This run uses the ASAP7 PDK with modified .lib files. The gates' delay, capacitance and power values were changed, so the results differ from those of the original ASAP7. The other PDK files (.lef, .gds, wire RC) are unchanged.

### config.mk
export PLATFORM = asap7
export DESIGN_NAME = cpu_bus_router
export DESIGN_NICKNAME = d
export VERILOG_FILES = /design/src/rtl/cpu_bus_router.sv
export SDC_FILE = /design/constraint.sdc
export NUM_CORES = 1
export LEC_CHECK = 0
export BC_NLDM_LIB_FILES = /design/modified/asap7sc7p5t_AO_RVT_FF_nldm_211120.lib /design/modified/asap7sc7p5t_INVBUF_RVT_FF_nldm_220122.lib /design/modified/asap7sc7p5t_OA_RVT_FF_nldm_211120.lib /design/modified/asap7sc7p5t_SIMPLE_RVT_FF_nldm_211120.lib /design/modified/asap7sc7p5t_SEQ_RVT_FF_nldm_220123.lib
export BUFFER_PORTS_ARGS = -buffer_cell BUFx2_ASAP7_75t_R
export CORE_MARGIN = 1
export CORE_UTILIZATION = 25
export CORNER = BC
export CTS_CLUSTER_SIZE = 30
export DETAILED_ROUTE_END_ITERATION = 12
export PLACE_DENSITY = 0.5
export SYNTH_ARGS = -nofsm -noshare
export SYNTH_HDL_FRONTEND = slang
export SYNTH_SLANG_ARGS = --single-unit
### constraint.sdc
# times in ps, capacitances in fF
create_clock -name clk -period 360 [get_ports clk]
set_input_delay 54 -clock clk [delete_from_list [all_inputs] [get_ports clk]]
set_output_delay 54 -clock clk [all_outputs]
set_load 10 [all_outputs]
### src/rtl/cpu_bus_router.sv
`default_nettype none
// ============================================================================
// Module   : cpu_bus_router
// Purpose  : Routes single CPU bus accesses to either a memory port (with
//            RAM mirror folding and an expansion-window offset) or a
//            register port (with PPU register mirror folding). Memory
//            accesses wait for mem_ack under a bounded timeout; register
//            accesses complete with a fixed 3-cycle latency.
// Ports    : clk, rst_n           - clock, synchronous active-low reset
//            cpu_req/we/addr/wdata - CPU request side (sampled in IDLE only)
//            cpu_ack/rdata/err     - CPU completion (one-cycle pulse)
//            mem_*                 - memory request/handshake port
//            reg_*                 - register strobe port
// Revision : 1.0 - initial release
// ============================================================================
module cpu_bus_router #(
    parameter logic [15:0] RAM_SIZE   = 16'h0800,
    parameter logic [15:0] PPU_BASE   = 16'h2000,
    parameter logic [15:0] PPU_REGS   = 16'd8,
    parameter logic [15:0] IO_BASE    = 16'h4000,
    parameter logic [15:0] IO_END     = 16'h4020,
    parameter logic [15:0] EXP_OFFSET = 16'h0800,
    parameter logic [7:0]  TIMEOUT    = 8'd255
) (
    input  logic        clk,
    input  logic        rst_n,
    input  logic        cpu_req,
    input  logic        cpu_we,
    input  logic [15:0] cpu_addr,
    input  logic [7:0]  cpu_wdata,
    output logic        cpu_ack,
    output logic [7:0]  cpu_rdata,
    output logic        cpu_err,
    output logic        mem_req,
    output logic        mem_we,
    output logic [15:0] mem_addr,
    output logic [7:0]  mem_wdata,
    input  logic [7:0]  mem_rdata,
    input  logic        mem_ack,
    output logic        reg_req,
    output logic        reg_we,
    output logic [15:0] reg_addr,
    output logic [7:0]  reg_wdata,
    input  logic [7:0]  reg_rdata
);

    typedef enum logic [1:0] {
        S_IDLE = 2'd0,
        S_MEM  = 2'd1,
        S_REG  = 2'd2,
        S_RESP = 2'd3
    } state_t;

    state_t      r_state;
    state_t      w_state_next;

    logic        r_reg_phase;   // 0: strobe cycle, 1: capture cycle
    logic [7:0]  r_tcnt;
    logic        r_err;
    logic [7:0]  r_rdata;
    logic        r_mem_we;
    logic [15:0] r_mem_addr;
    logic [7:0]  r_mem_wdata;
    logic        r_reg_we;
    logic [15:0] r_reg_addr;
    logic [7:0]  r_reg_wdata;

    logic        w_is_mem;
    logic [15:0] w_tgt_addr;
    logic        w_timeout;

    // Address decode of the live CPU address; only consumed in IDLE when the
    // request is latched, so the translated address is captured once.
    always_comb begin
        w_is_mem   = 1'b1;
        w_tgt_addr = cpu_addr & (RAM_SIZE - 16'd1);
        if (cpu_addr < PPU_BASE) begin
            w_is_mem   = 1'b1;
            w_tgt_addr = cpu_addr & (RAM_SIZE - 16'd1);
        end else if (cpu_addr < IO_BASE) begin
            w_is_mem   = 1'b0;
            w_tgt_addr = PPU_BASE + (cpu_addr & (PPU_REGS - 16'd1));
        end else if (cpu_addr < IO_END) begin
            w_is_mem   = 1'b0;
            w_tgt_addr = cpu_addr;
        end else begin
            w_is_mem   = 1'b1;
            w_tgt_addr = cpu_addr - IO_END + EXP_OFFSET;
        end
    end

    // The counter starts at 0 in the first MEM cycle and is bumped by every
    // un-acked cycle; when that bump would make it reach TIMEOUT, mem_req has
    // been held for exactly TIMEOUT cycles and the access is abandoned.
    // An ack in the same cycle wins.
    assign w_timeout = (r_tcnt == (TIMEOUT - 8'd1)) && !mem_ack;

    always_ff @(posedge clk) begin
        if (!rst_n) begin
            r_state <= S_IDLE;
        end else begin
            r_state <= w_state_next;
        end
    end

    always_comb begin
        w_state_next = r_state;
        mem_req      = 1'b0;
        reg_req      = 1'b0;
        cpu_ack      = 1'b0;
        cpu_err      = 1'b0;
        case (r_state)
            S_IDLE: begin
                if (cpu_req) begin
                    w_state_next = w_is_mem ? S_MEM : S_REG;
                end
            end
            S_MEM: begin
                mem_req = 1'b1;
                if (mem_ack || w_timeout) begin
                    w_state_next = S_RESP;
                end
            end
            S_REG: begin
                reg_req = !r_reg_phase;
                if (r_reg_phase) begin
                    w_state_next = S_RESP;
                end
            end
            S_RESP: begin
                cpu_ack      = 1'b1;
                cpu_err      = r_err;
                w_state_next = S_IDLE;
            end
            default: begin
                w_state_next = S_IDLE;
            end
        endcase
    end

    always_ff @(posedge clk) begin
        if (!rst_n) begin
            r_reg_phase <= 1'b0;
            r_tcnt      <= 8'd0;
            r_err       <= 1'b0;
            r_rdata     <= 8'h00;
            r_mem_we    <= 1'b0;
            r_mem_addr  <= 16'h0000;
            r_mem_wdata <= 8'h00;
            r_reg_we    <= 1'b0;
            r_reg_addr  <= 16'h0000;
            r_reg_wdata <= 8'h00;
        end else begin
            case (r_state)
                S_IDLE: begin
                    if (cpu_req) begin
                        r_err       <= 1'b0;
                        r_tcnt      <= 8'd0;
                        r_reg_phase <= 1'b0;
                        if (w_is_mem) begin
                            r_mem_addr  <= w_tgt_addr;
                            r_mem_we    <= cpu_we;
                            r_mem_wdata <= cpu_wdata;
                        end else begin
                            r_reg_addr  <= w_tgt_addr;
                            r_reg_we    <= cpu_we;
                            r_reg_wdata <= cpu_wdata;
                        end
                    end
                end
                S_MEM: begin
                    if (mem_ack) begin
                        r_rdata <= r_mem_we ? 8'h00 : mem_rdata;
                    end else begin
                        r_tcnt <= r_tcnt + 8'd1;
                        if (w_timeout) begin
                            r_rdata <= 8'hFF;
                            r_err   <= 1'b1;
                        end
                    end
                end
                S_REG: begin
                    if (!r_reg_phase) begin
                        r_reg_phase <= 1'b1;
                    end else begin
                        r_rdata <= r_reg_we ? 8'h00 : reg_rdata;
                    end
                end
                default: begin
                end
            endcase
        end
    end

    assign cpu_rdata = r_rdata;
    assign mem_we    = r_mem_we;
    assign mem_addr  = r_mem_addr;
    assign mem_wdata = r_mem_wdata;
    assign reg_we    = r_reg_we;
    assign reg_addr  = r_reg_addr;
    assign reg_wdata = r_reg_wdata;

endmodule
`default_nettype wire

### asap7_excerpts/config.mk
# Some lines of asap7/config.mk
# A value set with ?= is a default, which the design's own settings replace.
export DONT_USE_CELLS          = *x1p*_ASAP7* *xp*_ASAP7*
export DONT_USE_CELLS          += SDF* ICG*
export IO_PLACER_H             ?= M4
export IO_PLACER_V             ?= M5
export MIN_ROUTING_LAYER       ?= M2
export MIN_CLK_ROUTING_LAYER   ?= M4
export MAX_ROUTING_LAYER       ?= M7
### asap7_excerpts/tech.lef
# Some lines of asap7/lef/asap7_tech_1x_201209.lef
LAYER M1
  TYPE ROUTING ;
  DIRECTION VERTICAL ;
  PITCH 0.036 ;
  WIDTH 0.018 ;
END M1
LAYER M2
  TYPE ROUTING ;
  DIRECTION HORIZONTAL ;
  WIDTH 0.018 ;
  PITCH 0.045 0.036 ;
END M2
LAYER M3
  TYPE ROUTING ;
  DIRECTION VERTICAL ;
  PITCH 0.036 ;
  WIDTH 0.018 ;
END M3
LAYER M4
  TYPE ROUTING ;
  DIRECTION HORIZONTAL ;
  PITCH 0.048 ;
  WIDTH 0.024 ;
END M4
LAYER M5
  TYPE ROUTING ;
  DIRECTION VERTICAL ;
  PITCH 0.048 ;
  WIDTH 0.024 ;
END M5
LAYER M6
  TYPE ROUTING ;
  DIRECTION HORIZONTAL ;
  PITCH 0.064 ;
  WIDTH 0.032 ;
END M6
LAYER M7
  TYPE ROUTING ;
  DIRECTION VERTICAL ;
  PITCH 0.064 ;
  WIDTH 0.032 ;
  TYPE ROUTING ;
  DIRECTION VERTICAL ;
END M7
# Some lines of asap7/lef/asap7sc7p5t_28_R_1x_220121a.lef
SITE asap7sc7p5t
  CLASS CORE ;
  SIZE 0.054 BY 0.270 ;
END asap7sc7p5t
### asap7_excerpts/setRC.tcl
# Some lines of asap7/setRC.tcl
# kohm/um and fF/um, for estimates until the routed wires are extracted.
set_layer_rc -layer M2 -resistance 4.62311E-02 -capacitance 1.84542E-01
set_layer_rc -layer M3 -resistance 3.63251E-02 -capacitance 1.53955E-01
set_layer_rc -layer M4 -resistance 2.03083E-02 -capacitance 1.89434E-01
set_layer_rc -layer M5 -resistance 1.93005E-02 -capacitance 1.71593E-01
set_layer_rc -layer M6 -resistance 1.18619E-02 -capacitance 1.76146E-01
set_layer_rc -layer M7 -resistance 1.25311E-02 -capacitance 1.47030E-01
set_wire_rc -signal -resistance 3.23151E-02 -capacitance 1.73323E-01
set_wire_rc -clock -resistance 5.13971E-02 -capacitance 1.44549E-01
### asap7_excerpts/modified/cells.lib
/* modified .lib: these are not the original PDK's values */
/* An excerpt, not the whole library; the values are the modified ones that the flow read. It holds,
   for a selection of cell families, the type with the most instances after synthesis of the first
   run. It also covers part of the worst setup path after synthesis of the first run. Delay tables
   are given for some arcs of that path, cut to the rows and columns near its slews and loads. The
   other tables are samples, cut to their first index points. Units and nominal conditions, the same
   in each file, are given once. Other cells, attributes and tables are omitted. */
/* /design/modified/asap7sc7p5t_AO_RVT_FF_nldm_211120.lib (modified) */
library (asap7sc7p5t_AO_RVT_FF_nldm_211120) {
  delay_model : table_lookup;
  capacitive_load_unit (1,ff);
  leakage_power_unit : "1pW";
  time_unit : "1ps";
  voltage_unit : "1V";
  nom_voltage : 0.77;
  lu_table_template (delay_template_7x7_x1) {
    variable_1 : input_net_transition;
    variable_2 : total_output_net_capacitance;
  }
  power_lut_template (power_template_7x7_x1) {
    variable_1 : input_transition_time;
    variable_2 : total_output_net_capacitance;
  }
  cell (AO21x1_ASAP7_75t_R) {
    area : 0.08748;
    leakage_power () {
      value : 103.339;
    }
    pin (Y) {
      direction : output;
      function : "(A1 * A2) + (B)";
      timing () {
        related_pin : "A1";
        timing_sense : positive_unate;
        timing_type : combinational;
        cell_rise (delay_template_7x7_x1) {
          index_1 ("5, 10, 20");
          index_2 ("0.72, 1.44");
          values ( \
            "6.76803, 8.01658", \
            "7.24993, 8.50053", \
            "8.04782, 9.32129" \
          );
        }
      }
      internal_power () {
        related_pin : "B";
        when : "(!A1 * !A2)";
        rise_power (power_template_7x7_x1) {
          index_1 ("5, 10, 20");
          index_2 ("0.72, 1.44");
          values ( \
            "0.0847028, 0.0886876", \
            "0.0806358, 0.0839147", \
            "0.0782544, 0.0812267" \
          );
        }
      }
    }
    pin (A1) {
      direction : input;
      capacitance : 0.582808;
    }
    pin (A2) {
      direction : input;
      capacitance : 0.596123;
    }
    pin (B) {
      direction : input;
      capacitance : 0.596395;
    }
  }
}
/* /design/modified/asap7sc7p5t_INVBUF_RVT_FF_nldm_220122.lib (modified) */
library (asap7sc7p5t_INVBUF_RVT_FF_nldm_211120) {
  lu_table_template (delay_template_7x7_x1) {
    variable_1 : input_net_transition;
    variable_2 : total_output_net_capacitance;
  }
  cell (BUFx2_ASAP7_75t_R) {
    area : 0.0729;
    leakage_power () {
      value : 121.77;
    }
    pin (Y) {
      direction : output;
      function : "A";
      timing () {
        related_pin : "A";
        timing_sense : positive_unate;
        timing_type : combinational;
        cell_rise (delay_template_7x7_x1) {
          index_1 ("10, 20, 40");
          index_2 ("2.88, 5.76, 11.52");
          values ( \
            "15.1805, 18.9148, 25.9751", \
            "17.6542, 21.379, 28.4383", \
            "21.0974, 24.8345, 31.9612" \
          );
        }
      }
    }
    pin (A) {
      direction : input;
      capacitance : 0.623205;
    }
  }
  cell (BUFx6f_ASAP7_75t_R) {
    area : 0.1458;
    pin (Y) {
      direction : output;
      function : "A";
      timing () {
        related_pin : "A";
        timing_sense : positive_unate;
        timing_type : combinational;
        cell_fall (delay_template_7x7_x1) {
          index_1 ("5, 10");
          index_2 ("5.76, 11.52");
          values ( \
            "12.0966, 14.5907", \
            "13.6355, 16.148" \
          );
        }
      }
    }
    pin (A) {
      direction : input;
      capacitance : 1.43981;
    }
  }
  cell (INVx1_ASAP7_75t_R) {
    area : 0.04374;
    leakage_power () {
      value : 35.8778;
    }
    pin (Y) {
      direction : output;
      function : "!A";
      timing () {
        related_pin : "A";
        timing_sense : negative_unate;
        timing_type : combinational;
        cell_rise (delay_template_7x7_x1) {
          index_1 ("5, 10");
          index_2 ("0.72, 1.44");
          values ( \
            "4.37585, 6.03971", \
            "5.62111, 7.45655" \
          );
        }
      }
    }
    pin (A) {
      direction : input;
      capacitance : 0.834134;
    }
  }
}
/* /design/modified/asap7sc7p5t_OA_RVT_FF_nldm_211120.lib (modified) */
library (asap7sc7p5t_OA_RVT_FF_nldm_211120) {
  lu_table_template (delay_template_7x7_x1) {
    variable_1 : input_net_transition;
    variable_2 : total_output_net_capacitance;
  }
  power_lut_template (power_template_7x7_x1) {
    variable_1 : input_transition_time;
    variable_2 : total_output_net_capacitance;
  }
  cell (OA211x2_ASAP7_75t_R) {
    area : 0.11664;
    leakage_power () {
      value : 99.9817;
    }
    pin (Y) {
      direction : output;
      function : "(A1 * B * C) + (A2 * B * C)";
      timing () {
        related_pin : "A2";
        timing_sense : positive_unate;
        timing_type : combinational;
        cell_rise (delay_template_7x7_x1) {
          index_1 ("5, 10, 20");
          index_2 ("1.44, 2.88");
          values ( \
            "17.3982, 20.0709", \
            "18.5039, 21.1358", \
            "21.1097, 23.7238" \
          );
        }
      }
      internal_power () {
        related_pin : "C";
        when : "(!A1 * A2 * B)";
        rise_power (power_template_7x7_x1) {
          index_1 ("5, 10");
          index_2 ("1.44, 2.88, 5.76");
          values ( \
            "0.183822, 0.188627, 0.196024", \
            "0.182117, 0.18676, 0.19422" \
          );
        }
      }
    }
    pin (A1) {
      direction : input;
      capacitance : 0.503284;
    }
    pin (A2) {
      direction : input;
      capacitance : 0.53049;
    }
    pin (B) {
      direction : input;
      capacitance : 0.406426;
    }
    pin (C) {
      direction : input;
      capacitance : 0.415953;
    }
  }
}
/* /design/modified/asap7sc7p5t_SIMPLE_RVT_FF_nldm_211120.lib (modified) */
library (asap7sc7p5t_SIMPLE_RVT_FF_nldm_250407) {
  lu_table_template (delay_template_7x7) {
    variable_1 : input_net_transition;
    variable_2 : total_output_net_capacitance;
  }
  cell (AND3x1_ASAP7_75t_R) {
    area : 0.08748;
    cell_leakage_power : 76.0891;
    leakage_power () {
      value : 76.0891;
    }
    pin (Y) {
      direction : output;
      function : "(A * B * C)";
      timing () {
        related_pin : "A";
        timing_sense : positive_unate;
        timing_type : combinational;
        cell_rise (delay_template_7x7) {
          index_1 ("5, 10");
          index_2 ("0.72, 1.44");
          values ( \
            "10.1017, 11.7435", \
            "10.907, 12.5396" \
          );
        }
      }
    }
    pin (A) {
      direction : input;
      capacitance : 0.601056;
    }
    pin (B) {
      direction : input;
      capacitance : 0.563451;
    }
    pin (C) {
      direction : input;
      capacitance : 0.593784;
    }
  }
  cell (NAND2x1_ASAP7_75t_R) {
    area : 0.08748;
    cell_leakage_power : 57.688;
    leakage_power () {
      value : 57.688;
    }
    pin (Y) {
      direction : output;
      function : "(!A) + (!B)";
    }
    pin (A) {
      direction : input;
      capacitance : 1.20846;
    }
    pin (B) {
      direction : input;
      capacitance : 1.21022;
    }
  }
  cell (NAND3x2_ASAP7_75t_R) {
    area : 0.2916;
    pin (Y) {
      direction : output;
      function : "(!A) + (!B) + (!C)";
      timing () {
        related_pin : "B";
        timing_sense : negative_unate;
        timing_type : combinational;
        cell_rise (delay_template_7x7) {
          index_1 ("10, 20");
          index_2 ("5.76, 11.52, 23.04");
          values ( \
            "9.62522, 14.0385, 22.7422", \
            "11.504, 15.9303, 24.6683" \
          );
        }
      }
    }
    pin (A) {
      direction : input;
      capacitance : 3.23803;
    }
    pin (B) {
      direction : input;
      capacitance : 3.15945;
    }
    pin (C) {
      direction : input;
      capacitance : 2.93138;
    }
  }
  cell (NOR2x1_ASAP7_75t_R) {
    area : 0.08748;
    cell_leakage_power : 57.7999;
    leakage_power () {
      value : 57.7999;
    }
    pin (Y) {
      direction : output;
      function : "(!A * !B)";
      timing () {
        related_pin : "A";
        timing_sense : negative_unate;
        timing_type : combinational;
        cell_rise (delay_template_7x7) {
          index_1 ("5, 10, 20");
          index_2 ("0.72, 1.44");
          values ( \
            "7.13901, 9.12662", \
            "8.42133, 10.4724", \
            "10.0734, 12.5188" \
          );
        }
      }
    }
    pin (A) {
      direction : input;
      capacitance : 1.15481;
    }
    pin (B) {
      direction : input;
      capacitance : 1.17044;
    }
  }
  cell (OR3x1_ASAP7_75t_R) {
    area : 0.08748;
    cell_leakage_power : 57.5173;
    leakage_power () {
      value : 57.5173;
    }
    pin (Y) {
      direction : output;
      function : "(A) + (B) + (C)";
    }
    pin (A) {
      direction : input;
      capacitance : 0.804045;
    }
    pin (B) {
      direction : input;
      capacitance : 0.75422;
    }
    pin (C) {
      direction : input;
      capacitance : 0.79491;
    }
  }
  cell (OR4x2_ASAP7_75t_R) {
    area : 0.11664;
    pin (Y) {
      direction : output;
      function : "(A) + (B) + (C) + (D)";
      timing () {
        related_pin : "B";
        timing_sense : positive_unate;
        timing_type : combinational;
        cell_fall (delay_template_7x7) {
          index_1 ("5, 10, 20");
          index_2 ("5.76, 11.52");
          values ( \
            "24.9598, 30.526", \
            "25.577, 31.1609", \
            "26.948, 32.5345" \
          );
        }
      }
    }
    pin (A) {
      direction : input;
      capacitance : 0.808052;
    }
    pin (B) {
      direction : input;
      capacitance : 0.755183;
    }
    pin (C) {
      direction : input;
      capacitance : 0.75237;
    }
    pin (D) {
      direction : input;
      capacitance : 0.774549;
    }
  }
  cell (XNOR2x2_ASAP7_75t_R) {
    area : 0.16038;
    cell_leakage_power : 123.492;
    leakage_power () {
      value : 123.492;
    }
    pin (Y) {
      direction : output;
      function : "(A * B) + (!A * !B)";
      timing () {
        related_pin : "A";
        timing_sense : non_unate;
        timing_type : combinational;
        cell_rise (delay_template_7x7) {
          index_1 ("5, 10");
          index_2 ("1.44, 2.88, 5.76");
          values ( \
            "12.2338, 13.5716, 15.9734", \
            "12.9155, 14.2565, 16.6558" \
          );
        }
      }
    }
    pin (A) {
      direction : input;
      capacitance : 0.974016;
    }
    pin (B) {
      direction : input;
      capacitance : 0.912906;
    }
  }
}
/* /design/modified/asap7sc7p5t_SEQ_RVT_FF_nldm_220123.lib (modified) */
library (asap7sc7p5t_SEQ_RVT_FF_nldm_220123) {
  lu_table_template (delay_template_7x7) {
    variable_1 : input_net_transition;
    variable_2 : total_output_net_capacitance;
  }
  power_lut_template (passive_power_template_7x1) {
    variable_1 : input_transition_time;
  }
  cell (DFFHQNx1_ASAP7_75t_R) {
    area : 0.2916;
    leakage_power () {
      value : 218.512;
    }
    pin (QN) {
      direction : output;
      function : "IQN";
      timing () {
        related_pin : "CLK";
        timing_sense : non_unate;
        timing_type : rising_edge;
        cell_rise (delay_template_7x7) {
          index_1 ("5, 10, 20");
          index_2 ("0.72, 1.44");
          values ( \
            "24.6411, 27.0729", \
            "25.7893, 28.1921", \
            "27.6609, 30.0942" \
          );
        }
      }
    }
    pin (CLK) {
      direction : input;
      capacitance : 0.574211;
      internal_power () {
        when : "(!D * !QN)";
        fall_power (passive_power_template_7x1) {
          index_1 ("5, 10");
          values ( \
            "0.445262, 0.441668" \
          );
        }
      }
    }
    pin (D) {
      direction : input;
      capacitance : 0.683485;
    }
    ff (IQN,IQNN) {
      clocked_on : "CLK";
      next_state : "!D";
    }
  }
}
Results with the modified .lib:
; The excerpt's cells in the synthesized netlist of the first run
[synth_cells_by_type]
columns = cell_type, n, total_area_um2
row1 = INVx1, 73, 3.193
row2 = DFFHQNx1, 70, 20.412
row3 = AO21x1, 44, 3.849
row4 = OA211x2, 43, 5.016
row5 = NAND2x1, 23, 2.012
row6 = AND3x1, 20, 1.750
row7 = BUFx2, 19, 1.385
row8 = NOR2x1, 15, 1.312
row9 = OR3x1, 8, 0.700
row10 = XNOR2x2, 3, 0.481
row11 = BUFx6f, 3, 0.437
row12 = NAND3x2, 1, 0.292
row13 = OR4x2, 1, 0.117
row14 = other types (19), 82, 8.967
row15 = all cells, 405, 49.922

; Slew, load and delay along the worst setup path after synthesis of the first run
; No wires, ideal clock.
[synth_path_start]
path_type = input-to-reg
input_arrival_ps = 54.0
[synth_path_arcs]
columns = cell_type, arc, edge_in_out, in_slew_ps, fanout, load_fF, cell_delay_ps
row1 = BUFx6f, A -> Y, fall -> fall, 0.0, 8, 7.30, 11.2
row2 = OR5x1, C -> Y, fall -> fall, 8.7, 1, 1.44, 21.8
row3 = BUFx6f, A -> Y, fall -> fall, 9.9, 7, 6.05, 13.7
row4 = OR4x2, B -> Y, fall -> fall, 7.8, 5, 6.64, 26.2
row5 = NAND3x2, B -> Y, fall -> rise, 16.6, 9, 8.42, 12.9
row6 = BUFx2, A -> Y, rise -> rise, 21.0, 10, 5.41, 21.1
row7 = OA211x2, A2 -> Y, rise -> rise, 17.5, 1, 0.68, 19.1
[synth_path_end]
t_arrival_ps = 180.0
required_time_ps = 348.9
path_slack_ps = 168.9

Results with the modified .lib:
==> flow_summary_export.csv, run 1 <==
group,metric,value,unit
run_status,outcome,"finished, final reports clean",
routing,num_vias,3826,
sta,rsz0062_at_grt,"no",
sta,slew_violations,0,
cts,cts_setup_buffers,0,
floorplanning,fp.coreArea,198,sq um
routing,detail_route.vias_per_cell,6.32,
place,place_area,58.3,sq um
worst_setup_path,start_kind,"flip-flop",
place,routabilityCongestion,0.530,
worst_setup_path,crit_required,306,ps
routing,drc,0,
yosys,synth-seq-cells,70,
sta,worst_slew_pin_slew,148,ps
worst_setup_path,cpPeakStageDelay,57,ps
sta,relSlewSlack,53.6,%
floorplanning,ioPinCount,107,
sta,setup_viol,0,
yosys,synth_warnings,1,
worst_setup_path,reg2reg_setup_slack,182,ps
worst_setup_path,path_class,"flip-flop to output port",
pwr,p_leak,44.8,nW
finish,instances_no_fill,605,
finish,nets,541,
sta,period_share,57.5,%
finish,syn_to_final_growth,20.7,%
routing,drt_iter0_drc,75,
min_path,worstHoldStart,"reg_addr[7]",
floorplanning,start_util,25.2,%
worst_setup_path,r2r-end,"reg_wdata[6]",
worst_setup_path,critPathSlowestCell,"DFFHQNx1",
routing,avgRoutedWirePerCell,1.93,microns
min_path,hold_depth,2,
yosys,synth_nets,450,
yosys,synth_cell_types,32,
min_path,whs_endpoint,"reg_addr[7]",
floorplanning,dieHeight,16.1,microns
finish,n_antenna_cell,0,
flow_run,drv_cap,0,
worst_setup_path,rr_worst_depth,4,
cts,clkSlewWorstSetupHoldPaths,17,ps
cts,htreeDepth,3,
grt,gr-total-overflow,0,
floorplanning,fp.dieW,16.1,microns
worst_setup_path,r2r-start,"r_state[0]",
worst_setup_path,cp.arrival,153,ps
yosys,synth_area_per_cell,0.123,sq um
cts,cts_resized,0,
floorplanning,num_rows,52,
finish,seqCellArea,20.4,sq um
grt,grt_max_degree,71,
sta,fin_skew,2.68,ps
cts,hold_buffers,0,
finish,design_area,60.3,sq um
place,dp_hpwl,839,microns
routing,ant_nets,0,
place,dpl.cell_count,589,
routing,wirelength,1170,microns
grt,grt_pass1_vias,3665,
worst_setup_path,path_buf_inv,1,
yosys,syn_inst,405,
cts,numClockSinks,70,
worst_setup_path,crit_path_end_kind,"output port",
routing,drt_first_pass_iters,3,
cts,cts_tree,"built",
worst_setup_path,cp.depth,2,
sta,period_minus_slack,207,ps
floorplanning,die_area,260,sq um
finish,drive_gt1_share,42.9,%
cts,cts_root_buffer,"BUFx4",
min_path,hold_path.class,"flip-flop to flip-flop",
grt,grt_usage,5.46,%
sta,finalHoldViolCount,0,
cts,clock_latency,44,ps
pwr,power_density,10700,mW/mm^2
cts,cts_buffers,9,
worst_setup_path,crit_chain,"NOR2x1 -> BUFx2",
finish,nFillCells,949,
sta,setup_tns,0,ps
yosys,synth_seq_area_share,40.9,%
sta,fmax,4830,MHz
worst_setup_path,cp_top_family,"flip-flops",
yosys,netlist_area,49.9,sq um
finish,multi_input_area,23.9,sq um
place,place.port_buffers,106,
worst_setup_path,crit_fanout,15,
grt,grt_pass1_wl,1820,microns
cts,clk_path_buf_depth,2,
pwr,peakVddDrop,0.00188,V
-- tightest hold or removal path, delay by kind of cell (launching register included) --
family                 cells  cell delay (ps)
buffers and inverters      1                5
flip-flops                 1               27
AND/OR/NAND/NOR            1                7
-- cell type report --
cell class                      instances  share of cell area (%)
Clock inverter                          1                   0.121
Sequential cell                        70                    33.9
Inverter                               73                    5.30
Multi-Input combinational cell        236                    39.7
Clock buffer                           15                    3.14
Tap cell                              104                    5.03
Timing Repair Buffer                  106                    12.8
-- metrics by stage --
step / total power [mW] / hold slack, ps / setup WS, ps / utilization [%]
floorplan: 0.400 / 33.4 / 169 / -
global placement: 0.436 / 28.8 / 149 / 29.5
detailed placement: 0.436 / 29.0 / 149 / 29.5
CTS: 0.650 / 29.0 / 152 / 30.5
global route: 0.668 / 27.9 / 146 / 30.5
finish: 0.643 / 29.2 / 153 / 30.5
-- cell usage in the layout, fill, tap and decap left out, drive strengths merged --
master,Yosys,final
BUF,26,121
INV,73,74
DFFHQN,70,70
AO21,44,44
OA211,43,43
OA21,25,25
NAND2,23,23
AND3,20,20
NOR2,15,15
AND2,11,11
OR3,9,9
OR4,7,7
OR2,6,6
OAI21,6,6
AO32,5,5
AND4,4,4
OR5,4,4
XNOR2,3,3
XOR2,2,2
NOR3,2,2
AOI21,2,2
NAND3,2,2
AO221,1,1
AOI211,1,1
OAI22,1,1
-- cells by family (layout without fill, tap and decap cells) --
kind of cell    after synthesis  in the layout  synth area share [%]
simple gates                103            103                  19.5
flops                        70             70                  40.9
buf+inv                      99            195                  11.2
xor+xnor                      5              5                  1.61
compound gates              128            128                  26.8
-- synth_stat cells (all sizes together) --
cell type  count  area share [%]
AND3          20             3.5
AO32           5             1.2
AO221          1            0.29
OAI21          6             1.4
AO21          44             7.7
NOR3           2            0.64
OR5            4            0.93
OR3            9             1.6
OA211         43              10
XOR2           2            0.64
NAND2         23             4.0
DFFHQN        70              41
XNOR2          3            0.96
NOR2          15             2.6
AND2          11             1.9
OAI22          1            0.29
OA21          25             5.1
OR2            6             1.1
OR4            7             1.5
NAND3          2            0.91
AOI211         1            0.35
INV           73             6.4
BUF           26             4.8
AOI21          2            0.47
AND4           4            0.82
-- worst max path at each step --
stage	from	to	slack, ps
after global routing	r_state[0]	cpu_ack	146
final	r_state[0]	cpu_ack	153
after CTS	r_state[0]	cpu_ack	152
after detailed placement	cpu_addr[5]	mem_wdata[6]	149
after global placement	cpu_addr[5]	mem_addr[9]	149
after floorplan	cpu_addr[5]	mem_addr[0]	169
-- layer usage --
layer / routed length [microns] / up-vias / GRT usage [%]
M3: 491 / 221 / 9.35
M7: 0 / - / 0
M4: 96 / 63 / 2.15
M2: 515 / 1990 / 12.9
M6: 0 / 0 / 0
M1: - / 1552 / -
M5: 65 / 0 / 2.60
-- state kept, by name, indices dropped and copies added, names as in the netlist --
signal / flops
mem_we: 1
cpu_rdata: 8
r_tcnt: 8
mem_addr: 16
mem_wdata: 8
reg_we: 1
reg_wdata: 8
r_state: 2
r_err: 1
reg_addr: 16
r_reg_phase: 1
-- where the power goes --
group | switching, mW | leakage (nW) | internal [mW] | total (mW)
sequential | 0.0203 | 16.6 | 0.199 | 0.220
combinational | 0.147 | 26.0 | 0.0622 | 0.209
clock | 0.119 | 2.20 | 0.0951 | 0.214
Note: power is estimated with default switching activity, not from simulation.
==> inputs of run 2 (changes only) <==
==> constraint.sdc (replaced) <==
# times in ps, capacitances in fF
create_clock -name clk -period 200 [get_ports clk]
set_input_delay 30 -clock clk [delete_from_list [all_inputs] [get_ports clk]]
set_output_delay 30 -clock clk [all_outputs]
set_load 10 [all_outputs]
Results with the modified .lib:
==> run 2 against run 1 <==
Worst hold slack got worse by 23 ps. Utilization increased by 0.18 points. Critical path type unchanged. Die area unchanged. Flip-flop and latch count unchanged. Register-to-register slack lost 140 ps. Total power rose by 77%. Routed wire length is 0.43% higher.
==> flow_summary_export.csv, run 2 (synthesized netlist as in run 1, its figures left out) <==
group,metric,value,unit
run_status,outcome,"finished, final reports clean",
finish,final_common_cell,"BUFx2",
worst_setup_path,cp.arrival,151,ps
sta,fin_skew,2.92,ps
sta,worst_slew_pin_slew,79.0,ps
place,place.port_buffers,106,
sta,fmax,5530,MHz
floorplanning,fp.coreArea,198,sq um
sta,finalHoldViolCount,0,
worst_setup_path,crit_path_end_kind,"output port",
routing,drt_first_pass_iters,3,
floorplanning,fp.dieW,16.1,microns
cts,cts_setup_buffers,0,
sta,setup_tns,0,ps
worst_setup_path,crit_required,170,ps
min_path,hold_path.class,"input pin to flip-flop",
cts,cts_root_buffer,"BUFx4",
cts,cts_tree,"built",
floorplanning,ioPinCount,107,
place,routabilityCongestion,0.530,
cts,hold_buffers,0,
sta,period_share,90.4,%
routing,avgRoutedWirePerCell,1.92,microns
finish,nets,547,
finish,seqCellArea,20.4,sq um
pwr,peakVddDrop,0.00460,V
finish,final_util,30.6,%
routing,ant_nets,0,
place,place_area,58.9,sq um
cts,clk_path_buf_depth,2,
cts,numClockSinks,70,
finish,nFillCells,967,
cts,clkSlewWorstSetupHoldPaths,18,ps
worst_setup_path,path_class,"flip-flop to output port",
finish,layout_common_cells,"107 x BUFx2, 73 x INVx1, 70 x DFFHQNx1",
worst_setup_path,crit_fanout,10,
routing,detail_route.vias_per_cell,6.29,
flow_run,drv_cap,0,
pwr,p_total,1.14,mW
routing,drt_iter0_drc,102,
worst_setup_path,cpPeakStageDelay,47,ps
worst_setup_path,start_kind,"flip-flop",
place,dp_hpwl,875,microns
finish,multi_input_area,23.9,sq um
cts,cts_resized,0,
grt,grt_usage,5.40,%
sta,setup_viol,0,
routing,drc,0,
pwr,power_density,18700,mW/mm^2
floorplanning,dieHeight,16.1,microns
cts,clock_latency,43,ps
sta,period_minus_slack,181,ps
floorplanning,num_rows,52,
finish,syn_to_final_growth,21.5,%
sta,setup_ws,19.3,ps
grt,grt_pass1_vias,3677,
sta,rsz0062_at_grt,"no",
cts,htreeDepth,3,
cts,cts_buffers,9,
routing,num_vias,3837,
floorplanning,start_util,25.2,%
worst_setup_path,crit_chain,"INVx1 -> AND3x1 -> BUFx2",
floorplanning,die_area,260,sq um
place,pre_cts_slack,22.1,ps
sta,relSlewSlack,75.3,%
grt,gr-total-overflow,0,
sta,slew_violations,0,
pwr,p_leak,45.5,nW
finish,drive_gt1_share,43.5,%
grt,grt_pass1_wl,1800,microns
worst_setup_path,critPathSlowestCell,"DFFHQNx1",
finish,design_area,60.6,sq um
grt,grt_max_degree,37,
routing,wirelength,1170,microns
finish,n_antenna_cell,0,
run 2: final cells by class:
cell class	count	share of cell area, %
Clock buffer	11	2.36
Clock inverter	4	0.529
Inverter	73	5.27
Multi-Input combinational cell	236	39.5
Sequential cell	70	33.7
Tap cell	104	5.00
Timing Repair Buffer	112	13.7
run 2: routing by layer:
layer,global-route usage (%),vias up,wire length [microns]
M1,-,1563,-
M2,12.3,1997,504
M3,9.90,221,513
M4,2.03,56,95
M5,2.34,0,60
M6,0,0,0
M7,0,-,0
run 2: worst max-delay path: cells and delay by family, from the launching register on:
| kind | cells | cell delay [ps] |
|---|---|---|
| buffers and inverters | 2 | 45 |
| and+or+nand+nor | 1 | 13 |
| DFF | 1 | 47 |
run 2: power breakdown:
part | internal (mW) | switching [mW] | total, mW
Clock | 0.144 | 0.218 | 0.362
Combinational | 0.113 | 0.266 | 0.379
Sequential | 0.359 | 0.0360 | 0.395
run 2: worst paths after layout:
path,cells past startpoint,slack (ps),start,end
setup / recovery,3,19,r_state[1],reg_req
hold / removal,2,7,cpu_wdata[1],mem_wdata[1]
setup reg to reg,4,38,r_state[0],mem_addr[7]
hold reg to reg,2,29,reg_addr[6],reg_addr[6]
run 2: through the flow:
| step | std cells | hold WS, ps |
|---|---|---|
| floorplan | 405 | 33.4 |
| global placement | 595 | 28.9 |
| detailed placement | 595 | 29.0 |
| CTS | 610 | 4.77 |
| global route | 610 | 2.47 |
| finish | 610 | 6.58 |
